[src/rtl/instr_fetch_unit_if.sv]
// Instruction memory request/acknowledge bus between the fetch unit and instruction memory.
// A request is held stable from imem_req rising until the cycle imem_ack pulses.
interface instr_fetch_unit_if;
  logic        imem_req;
  logic [31:0] imem_addr;
  logic        imem_ack;
  logic [31:0] imem_rdata;

  modport master (
    output imem_req,
    output imem_addr,
    input  imem_ack,
    input  imem_rdata
  );

  modport slave (
    input  imem_req,
    input  imem_addr,
    output imem_ack,
    output imem_rdata
  );
endinterface

[src/rtl/instr_fetch_unit.sv]
// Instruction fetch stage: issues word fetches, buffers one instruction while IF/ID stalls,
// and squashes in-flight fetches on a branch redirect.
//
// state     | meaning
// S_REQ     | request outstanding at PC; ack presents the instruction
// S_HOLD    | instruction buffered, IF/ID stalled, no request
// S_DISCARD | killed request outstanding at kill_addr; its ack is dropped
module instr_fetch_unit #(
  parameter logic [31:0] RESET_PC = 32'h0000_0000
) (
  input  logic                      clk,
  input  logic                      reset,
  input  logic                      IF_ID_en,
  input  logic                      branch_taken,
  input  logic [31:0]               branch_target,
  instr_fetch_unit_if.master        imem,
  output logic [31:0]               instruction_IF_out,
  output logic [31:0]               NPC_IF_out
);

  typedef enum logic [1:0] {
    S_REQ     = 2'd0,
    S_HOLD    = 2'd1,
    S_DISCARD = 2'd2
  } state_t;

  localparam logic [31:0] PC_INIT = {RESET_PC[31:2], 2'b00};

  state_t      state_q, state_d;
  logic [31:0] pc_q, pc_d;
  logic [31:0] kill_addr_q, kill_addr_d;
  logic [31:0] buf_instr_q, buf_instr_d;
  logic [31:0] buf_npc_q, buf_npc_d;
  logic [31:0] pc_plus4;
  logic [31:0] redirect_pc;
  logic        unused_target_lsbs;

  assign pc_plus4           = pc_q + 32'd4;
  assign redirect_pc        = {branch_target[31:2], 2'b00};
  assign unused_target_lsbs = ^branch_target[1:0];

  always_ff @(posedge clk or negedge reset) begin
    if (!reset) begin
      state_q     <= S_REQ;
      pc_q        <= PC_INIT;
      kill_addr_q <= PC_INIT;
      buf_instr_q <= 32'b0;
      buf_npc_q   <= 32'b0;
    end else begin
      state_q     <= state_d;
      pc_q        <= pc_d;
      kill_addr_q <= kill_addr_d;
      buf_instr_q <= buf_instr_d;
      buf_npc_q   <= buf_npc_d;
    end
  end

  // Outputs are gated by reset so the bus is idle and IF/ID sees bubbles while reset is low.
  always_comb begin
    state_d            = state_q;
    pc_d               = pc_q;
    kill_addr_d        = kill_addr_q;
    buf_instr_d        = buf_instr_q;
    buf_npc_d          = buf_npc_q;
    imem.imem_req      = 1'b0;
    imem.imem_addr     = pc_q;
    instruction_IF_out = 32'b0;
    NPC_IF_out         = 32'b0;

    if (reset) begin
      case (state_q)
        S_REQ: begin
          imem.imem_req = 1'b1;
          if (branch_taken) begin
            pc_d = redirect_pc;
            if (!imem.imem_ack) begin
              kill_addr_d = pc_q;
              state_d     = S_DISCARD;
            end
          end else if (imem.imem_ack) begin
            instruction_IF_out = imem.imem_rdata;
            NPC_IF_out         = pc_plus4;
            pc_d               = pc_plus4;
            if (IF_ID_en) begin
              buf_instr_d = imem.imem_rdata;
              buf_npc_d   = pc_plus4;
              state_d     = S_HOLD;
            end
          end
        end

        S_HOLD: begin
          if (branch_taken) begin
            pc_d        = redirect_pc;
            buf_instr_d = 32'b0;
            buf_npc_d   = 32'b0;
            state_d     = S_REQ;
          end else begin
            instruction_IF_out = buf_instr_q;
            NPC_IF_out         = buf_npc_q;
            if (!IF_ID_en) state_d = S_REQ;
          end
        end

        S_DISCARD: begin
          imem.imem_req  = 1'b1;
          imem.imem_addr = kill_addr_q;
          if (branch_taken) pc_d = redirect_pc;
          if (imem.imem_ack) state_d = S_REQ;
        end

        default: state_d = S_REQ;
      endcase
    end
  end

endmodule

[src/flat_wrapper.sv]
// flat-port wrapper written by rule: the top's interface ports become plain ports
module instr_fetch_unit_flat 
#(
  parameter logic [31:0] RESET_PC = 32'h0000_0000
)
  (clk, reset, IF_ID_en, branch_taken, branch_target, instruction_IF_out, NPC_IF_out, imem_imem_req, imem_imem_addr, imem_imem_ack, imem_imem_rdata);
  instr_fetch_unit_if imem_i ();
  input  logic clk;
  input  logic reset;
  input  logic IF_ID_en;
  input  logic branch_taken;
  input  logic [31:0] branch_target;
  output logic [31:0] instruction_IF_out;
  output logic [31:0] NPC_IF_out;
  output wire logic [$bits(imem_i.imem_req)-1:0] imem_imem_req;
  output wire logic [$bits(imem_i.imem_addr)-1:0] imem_imem_addr;
  input wire logic [$bits(imem_i.imem_ack)-1:0] imem_imem_ack;
  input wire logic [$bits(imem_i.imem_rdata)-1:0] imem_imem_rdata;
  assign imem_imem_req = imem_i.imem_req;
  assign imem_imem_addr = imem_i.imem_addr;
  assign imem_i.imem_ack = imem_imem_ack;
  assign imem_i.imem_rdata = imem_imem_rdata;
  instr_fetch_unit #(.RESET_PC(RESET_PC)) u_core (.clk(clk), .reset(reset), .IF_ID_en(IF_ID_en), .branch_taken(branch_taken), .branch_target(branch_target), .imem(imem_i), .instruction_IF_out(instruction_IF_out), .NPC_IF_out(NPC_IF_out));
endmodule
[config.mk]
export PLATFORM = ihp-sg13g2
export DESIGN_NAME = instr_fetch_unit_flat
export DESIGN_NICKNAME = d
export VERILOG_FILES = /design/src/rtl/instr_fetch_unit_if.sv /design/src/rtl/instr_fetch_unit.sv /design/src/flat_wrapper.sv
export SDC_FILE = /design/constraint.sdc
export NUM_CORES = 1
export LEC_CHECK = 0
export BUFFER_PORTS_ARGS = -buffer_cell sg13g2_buf_2
export CORE_MARGIN = 25
export CORE_UTILIZATION = 55
export DETAILED_ROUTE_END_ITERATION = 12
export HOLD_SLACK_MARGIN = 0.06
export PLACE_DENSITY = 0.81
export SYNTH_ARGS = -nofsm -noshare
export SYNTH_HDL_FRONTEND = slang
export SYNTH_SLANG_ARGS = --single-unit
export TNS_END_PERCENT = 20
[constraint.sdc]
create_clock -name clk -period 2 [get_ports clk]
set_clock_uncertainty 0.1 [all_clocks]
set_input_delay 0.4 -clock clk [delete_from_list [all_inputs] [get_ports clk]]
set_output_delay 0.4 -clock clk [all_outputs]
set_load 0.02 [all_outputs]
# Yosys cells after proc, flatten, opt, wreduce, memory -nomap -nowiden
# Index checks and enable logic that the tools add are counted.
# Widths: inputs -> output; s select.
[classes]
div_mod_pow = 0
addsub = 1
mul = 0
n_eq_ne = 11
bitwise_logic = 1
order_cmp = 0
muxes = 34
reduce_logical = 9
n_shift = 0
[op_table]
columns = ["op", "n"]
rows = [
  ["$mux 32", 19],
  ["$pmux 32 s2", 5],
  ["$add 32x3->32 const B", 1],
  ["$mux 2", 7],
  ["$ne 3x3->1 const B", 4],
  ["$ne 2x2->1 const B", 4],
  ["$reduce_and 4->1", 2],
  ["$pmux 2 s3", 1],
  ["$reduce_and 6->1", 1],
  ["$reduce_and 5->1", 1],
  ["$reduce_bool 2->1", 2],
  ["$reduce_or 2->1", 2],
  ["$eq 2x1->1 const B", 1],
  ["$eq 2x2->1 const B", 1],
  ["$logic_not 2->1", 1],
  ["$mux 1", 2],
  ["$ne 2x1->1 const B", 1],
  ["$not 1->1", 1],
]
[totals]
wordCells = 61
regBits = 130
rom_bits = 0
mem_count = 0
output_inout_bits = 97
input_bits = 69
ram_bits = 0
latchBits = 0

# Logic depth before layout (Yosys ltp)
# Gate-level depths: netlist of run 1.
[depth]
depth_word = 5
mapped_depth = 9
depth_no_buf = 6

# Least setup slack after synthesis of run 1
# Ideal clock, no wire load.
[synth_timing]
path_kind = "input port to output port"
start = "input reset"
end = "output NPC_IF_out[11]"
path_slack_ns = 0.062
t_required_ns = 1.500
arrival_ns = 1.438
stages = 8
path_buffers = 4
path_cell_list = "buf_1 nand2b_1 inv_1 nand3_1 buf_1 buf_1 buf_1 o21ai_1"
[synth_via]
elab_chain_len = 1
[synth_rtl]
columns = ["element", "line_no", "source"]
rows = [
  ["start: declaration", "flat_wrapper.sv:9", "input logic reset;"],
  ["$mux 32", "instr_fetch_unit.sv:70", "if (reset) begin"],
  ["end: declaration", "flat_wrapper.sv:14", "output logic [31:0] NPC_IF_out;"],
]
# No other way between the ends.

# Worst setup path in the final report of run 1
[layout_timing]
start = "register u_core.pc_q[3]"
end = "output NPC_IF_out[29]"
[layout_via]
elab_chain_len = 5
[layout_rtl]
columns = ["element", "line_no", "source"]
rows = [
  ["start: declaration", "instr_fetch_unit.sv:30", "logic [31:0] pc_q, pc_d;"],
  ["start signal: assignment", "instr_fetch_unit.sv:51", "pc_q <= pc_d;"],
  ["$add 32x3->32", "instr_fetch_unit.sv:38", "assign pc_plus4 = pc_q + 32'd4;"],
  ["$mux 32", "instr_fetch_unit.sv:80", "end else if (imem.imem_ack) begin"],
  ["$mux 32", "instr_fetch_unit.sv:74", "if (branch_taken) begin"],
  ["$pmux 32 s2", "instr_fetch_unit.sv:71", "case (state_q)"],
  ["$mux 32", "instr_fetch_unit.sv:70", ""],
]
# No other way between the ends.

==> results of run 1 <==
## path summary, 6_finish.rpt
| check | start | to | slack, ns |
|---|---|---|---|
| max in group asynchronous | reset | u_core.kill_addr_q[7] | 0.57 |
| hold reg to reg | u_core.buf_npc_q[0] | u_core.buf_npc_q[0] | 0.17 |
| hold / removal | branch_target[21] | u_core.pc_q[21] | 0.12 |
| setup reg to reg | u_core.pc_q[3] | u_core.buf_npc_q[30] | -0.22 |
| min in group asynchronous | reset | u_core.buf_instr_q[0] | 0.29 |
| setup / recovery | u_core.pc_q[3] | NPC_IF_out[29] | -0.25 |
## what timing repair did
action                                  in CTS  in global routing
setup buffers                               59                 29
pin swaps                                   22                 27
endpoints found under the setup margin      36                 83
gates resized for setup                     19                 28
## cell usage in the layout (no fill, tap or decap), drive strengths merged, types with 7 or more instances in the layout
cell,n
o21ai,86
dfrbpq,126
nor2,57
nor3,13
nand4,19
nor4,7
and2,12
xnor2,18
xor2,11
nand2,88
nand3,29
buf,439
mux2,62
nand2b,7
inv,57
a21oi,12
or3,8
a22oi,82
## layout make-up
| cell class | count | area, um2 |
|---|---|---|
| sequential | 126 | 6180 |
| tie | 2 | 14.52 |
| clock inverter | 2 | 10.89 |
| fill | 980 | 6049 |
| multi-input combinational | 528 | 5636 |
| inverter | 55 | 299.4 |
| timing repair buffer | 390 | 3313 |
| clock buffer | 49 | 1504 |
## sequential cells by signal, indices dropped and copies added, names as in the netlist
signal,count
u_core.buf_npc_q,32
u_core.pc_q,30
u_core.state_q,2
u_core.kill_addr_q,30
u_core.buf_instr_q,32
## logic make-up (layout without fill, tap and decap cells)
kind of cell | count (synthesis) | after routing | synth area share, %
flip-flops | 126 | 126 | 48.04
buffers and inverters | 146 | 496 | 8.486
multiplexers | 62 | 62 | 8.754
AO/OA/AOI/OAI | 185 | 185 | 14.38
XOR/XNOR | 29 | 29 | 3.276
AND/OR/NAND/NOR | 252 | 252 | 17.01
other | 1 | 2 | 0.05648
## stage by stage
step	instances	cell area [um2]	hold WS [ns]
finish	1152	16960	0.1178
global route	1152	16960	0.09937
CTS	1134	16730	0.09701
detailed placement	1024	14710	0.1661
global placement	1024	14710	0.1636
floorplan	802	12860	0.1534
## power breakdown
part | internal, mW | switching (mW)
combinational | 0.781 | 0.985
clock | 2.37 | 0.953
sequential | 4.42 | 0.284
## worst max-delay path, delay by kind of cell, from the launching register on
kind	cells	cell delay, ns
AO/OA/AOI/OAI	1	0.11
XOR/XNOR	1	0.12
buffers and inverters	5	0.50
flip-flops	1	0.18
AND/OR/NAND/NOR	3	0.46
## per-layer routing
metal | track usage, % | wire [um]
Metal2 | 25.65 | 16350
Metal3 | 16.37 | 14610
Metal4 | 0.7604 | 2324
Metal5 | 0 | 20
==> results.toml, run 1 <==
[clock_tree]
clock_latency_ns = 0.37
cts_made_buffers = 49
htreeDepth = 5
cts_tree = "built"
ctsHoldBuffers = 0
cts_root_buf = "buf_8"
cts_buffer_depth = 3
clk_pin_slew_ns = 0.02
cts_sinks = 126

[sta]
rsz0062_at_grt = "true"
max_freq_mhz = 444.7
tns_ns = -4.169
drv_slew = 0
period_minus_slack_ns = 2.249
worstMarginPinSlew_ns = 0.3413
hold_violations = 0
worst_slack_ns = -0.2487
finalCritPeriodShare_pct = 112.4
setup_viol = 25
drv_fanout = 1
slew_headroom_pct = 86.39

[drt]
wl_per_cell_um = 28.91
drc_errors = 0
drtIter0Drc = 597
ant_nets = 0
viasPerCell = 6.331
wl_um = 33300
drt-pass1-iter-count = 4
via_count = 7293

[synthesis]
synth_top_area_cell = "dfrbpq_1"
yosys_warnings = 1
yosysUniqueCellTypes = 31
ys_top_cells_by_area = "dfrbpq_1 48%, mux2_1 8.8%, a22oi_1 6.9%"
synth_common_cells = "126 x dfrbpq_1, 88 x nand2_1, 86 x o21ai_1, 82 x a22oi_1, 71 x buf_1"
yosysMostFrequentCell = "dfrbpq_1"
synthCells = 801
synth_seq_cells = 126
synth_area_um2 = 12850
synth.top_cell.area_share_pct = 48.04
synth-main-ff-cell = "dfrbpq_1"
syn_avg_cell_area_um2 = 16.05
ys_seq_area_share_pct = 48.04

[grt]
grt_overflow = 0
grt_usage_pct = 10.43
grt_pass1_vias = 7375
grt_max_degree = 17
antenna_found_initial = 0
grt_pass1_wl_um = 50410

[power_and_ir_drop]
peakVddDrop_mv = 7.876
p_per_area_nw_per_um2 = 577.2
p_total_mw = 9.787
p_leak_nw = 520.8

[final_layout]
layout-drive-gt1-share_pct = 24.13
nNetsFinal = 1221
diodes = 0
final_core_util_pct = 73.71
synthToLayoutAreaGrowth_pct = 31.93

[floorplan]
coreArea_um2 = 23010
initial_utilization_pct = 55.87
rows = 40
die-area_um2 = 41160
tap_cells = 0
fp.dieW_um = 202.9
ios = 166
die_y_um = 202.9

[placement]
port_buffers = 161
gp_routability_congestion = 0.5585
pre_cts_slack_ns = 0.04769
hpwl_um = 24100

[critical_path]
crit_arrival_ns = 1.75
end_kind = "primary output"
cp_cell_sequence = "nand4_1, buf_2, buf_8, or4_1, buf_4, buf_1, nor3_2, xnor2_1, o21ai_1, buf_2"
slowest_delay_ns = 0.24
slowest_stage = "or4_1"
path_common_cell = "buf_2"
startpoint_type = "register"
worst_r2r_path_depth = 21
path_max_fanout = 4
critical_path_class = "reg2out"
required_ns = 1.50

[min_path]
hold_path.class = "in2reg"
hold_depth = 3

[status]
outcome = "complete, but fails checks"
violations = "max-fanout violations, negative setup slack"

[run]
drv_cap = 0
Power figures use the tool's default switching activity.
==> run 2, diff against run 1 <==
Settings changed: ABC_AREA set to 1, PLACE_DENSITY 0.81 to 0.82.
==> run 2 against run 1 <==
  * The flow still finishes with violations (max-fanout violations, negative setup slack)
  * Sequential cell count did not move
  * Utilization rose by 3.2 points
  * Via count rose by 4.2%
  * Synthesized cell count rose by 12%
==> results.toml, run 2 <==
[final_layout]
design_area_um2 = 17080
instances_no_fill = 1255
final_core_util_pct = 76.87
fillCellCount = 909
layout-drive-gt1-share_pct = 23.98
diodes = 0
nNetsFinal = 1324
reg_top3 = "u_core.buf_instr_q x32, u_core.buf_npc_q x32"
final_cell_mix = "192 x buf_2, 165 x buf_1, 162 x nand2_1"
synthToLayoutAreaGrowth_pct = 35.10
final_common_cell = "buf_2"

[sta]
hold_violations = 0
slew_headroom_pct = 85.33
drv_fanout = 1
worstMarginPinSlew_ns = 0.3679
setup_viol = 58
drv_slew = 0
max_freq_mhz = 278.8
tns_ns = -38.68
period_minus_slack_ns = 3.587
finalCritPeriodShare_pct = 179.4
rsz0062_at_grt = "true"
worst_slack_ns = -1.587

[critical_path]
slowest_delay_ns = 0.26
end_kind = "primary output"
required_ns = 1.50
critical_path_class = "reg2out"
startpoint_type = "register"
cp_num_buf_inv = 4
slowest_stage = "nand4_1"
cp_cell_sequence = "nand3_1, nor3_2, nand4_1, buf_4, nor3_2, nand4_1, nor3_2, nand4_1, nor3_2, nand4_1, buf_1, nor3_2, buf_2, nand4_1, nand2_2, nand3_1, nand2_1, buf_2"
crit_arrival_ns = 3.09
path_max_fanout = 4
cpLargestDelayFamily = "simple AND/OR/NAND/NOR gates"

[synthesis]
ys_seq_area_share_pct = 48.83
synthCells = 898
yosys_warnings = 1
syn_avg_cell_area_um2 = 14.08
ys_top_cells_by_area = "dfrbpq_1 49%, nand2_1 9.7%, a21oi_1 7.8%"
yosysMostFrequentCell = "nand2_1"
synth.top_cell.area_share_pct = 48.83
yosysUniqueCellTypes = 24
synth_area_um2 = 12640
synth_seq_cells = 126
synth_common_cells = "169 x nand2_1, 126 x dfrbpq_1, 108 x a21oi_1, 103 x o21ai_1, 79 x a22oi_1"
synth_top_area_cell = "dfrbpq_1"
synth-main-ff-cell = "dfrbpq_1"

[placement]
gp_routability_congestion = 0.5430
pre_cts_slack_ns = -0.6982
dp_cells = 1176
dpl-instance-area_um2 = 15090
port_buffers = 161
hpwl_um = 24850

[clock_tree]
ctsHoldBuffers = 0
cts_sinks = 126
clk_pin_slew_ns = 0.02
cts_root_buf = "buf_8"
cts_buffer_depth = 3
clock_latency_ns = 0.37
htreeDepth = 5
cts_tree = "built"
cts_made_buffers = 49

[power_and_ir_drop]
p_leak_nw = 466.5
power.net_switching_mw = 3.892
combPwrFrac_pct = 31.1
p_int_mw = 8.891
sequentialPowerShare_pct = 43.1
p_per_area_nw_per_um2 = 748.4
switching_share_pct = 30.44
peakVddDrop_mv = 16.93
power.share.clock_pct = 25.8

[floorplan]
coreArea_um2 = 22220
tap_cells = 0
ios = 166
die-area_um2 = 40650
fp.dieW_um = 201.6
die_y_um = 201.6
initial_utilization_pct = 56.90
rows = 39

[grt]
grt_pass1_wl_um = 49800
grt_pass1_vias = 7457
antenna_found_initial = 0
grt_max_degree = 17
grt_usage_pct = 10.36
grt_overflow = 0

[drt]
drtIter0Drc = 545
via_count = 7600
viasPerCell = 6.056
ant_nets = 0
metal2_length_um = 15450
wl_per_cell_um = 26.10
drt-pass1-iter-count = 5
wl_um = 32760
drc_errors = 0
dr_wl_metal4_um = 2120
metal3_wirelength_um = 15180

[min_path]
hold_path.class = "in2reg"

[run]
drv_cap = 0

[status]
violations = "max-fanout violations, negative setup slack"
outcome = "complete, but fails checks"
## run 2: final timing paths
| kind | startpoint | endpoint | slack [ns] | cells past startpoint |
|---|---|---|---|---|
| worst min register to register | u_core.kill_addr_q[19] | u_core.kill_addr_q[19] | 0.19 | 2 |
| worst max-delay path | u_core.pc_q[4] | NPC_IF_out[31] | -1.59 | 18 |
| worst min-delay path | imem_imem_rdata[22] | u_core.buf_instr_q[22] | 0.12 | 3 |
| max in group asynchronous | reset | u_core.kill_addr_q[14] | 0.53 | 6 |
| worst max register to register | u_core.pc_q[4] | u_core.pc_q[30] | -1.52 | 28 |
| min in group asynchronous | reset | u_core.pc_q[30] | 0.47 | 3 |
## run 2: power groups by stage
stage | Clock (mW) | Sequential (mW) | Combinational (mW)
5_1_grt | 3.44 | 5.59 | 4.39
3_5_place_dp | 0 | 5.49 | 3.67
4_1_cts | 3.31 | 5.49 | 3.84
6_report | 3.30 | 5.51 | 3.97
3_3_place_gp | 0 | 5.47 | 3.55
2_1_floorplan | 0 | 5.35 | 2.29
## run 2: cell families (layout without fill, tap and decap cells)
| kind of cell | Yosys count | after routing | synth area share [%] |
|---|---|---|---|
| buf+inv | 150 | 506 | 7.723 |
| other cells | 1 | 2 | 0.05742 |
| flops | 126 | 126 | 48.83 |
| compound gates | 292 | 292 | 22.14 |
| xor+xnor | 17 | 17 | 1.952 |
| simple gates | 312 | 312 | 19.29 |
## run 2: what timing repair did
action	4_1_cts	5_1_grt
endpoints found under the setup margin	89	98
setup buffers	32	14
endpoints found under the hold margin	0	0
gates resized for setup	15	54
pin swaps	4	15
## run 2: cell type report
cell class	count	area, um2	share of cell area [%]
timing repair buffer	379	3368	19.72
multi-input combinational	621	5594	32.75
clock buffer	49	1504	8.806
sequential	126	6174	36.15
tie	2	14.52	0.08498
inverter	76	415.5	2.433
clock inverter	2	10.89	0.06373
## run 2: per-stage QoR
step | hold WS [ns] | total power [mW]
floorplan | 0.1542 | 7.640
global placement | 0.1772 | 9.026
detailed placement | 0.1811 | 9.165
CTS | 0.1010 | 12.64
global route | 0.08671 | 13.43
finish | 0.1176 | 12.78
## run 2: metal layers
metal,part of all wire (%),vias to the layer above,GRT usage (%)
Metal3,46,321,17.27
Metal4,6.5,2,0.4779
Metal5,0.0061,-,0
Metal1,-,3854,-
Metal2,47,3423,24.45
## run 2: tightest hold or removal path: cells and delay by family
family,cells,cell delay [ns]
buffers and inverters,1,0.06
AO/OA/AOI/OAI,1,0.04
AND/OR/NAND/NOR,1,0.04
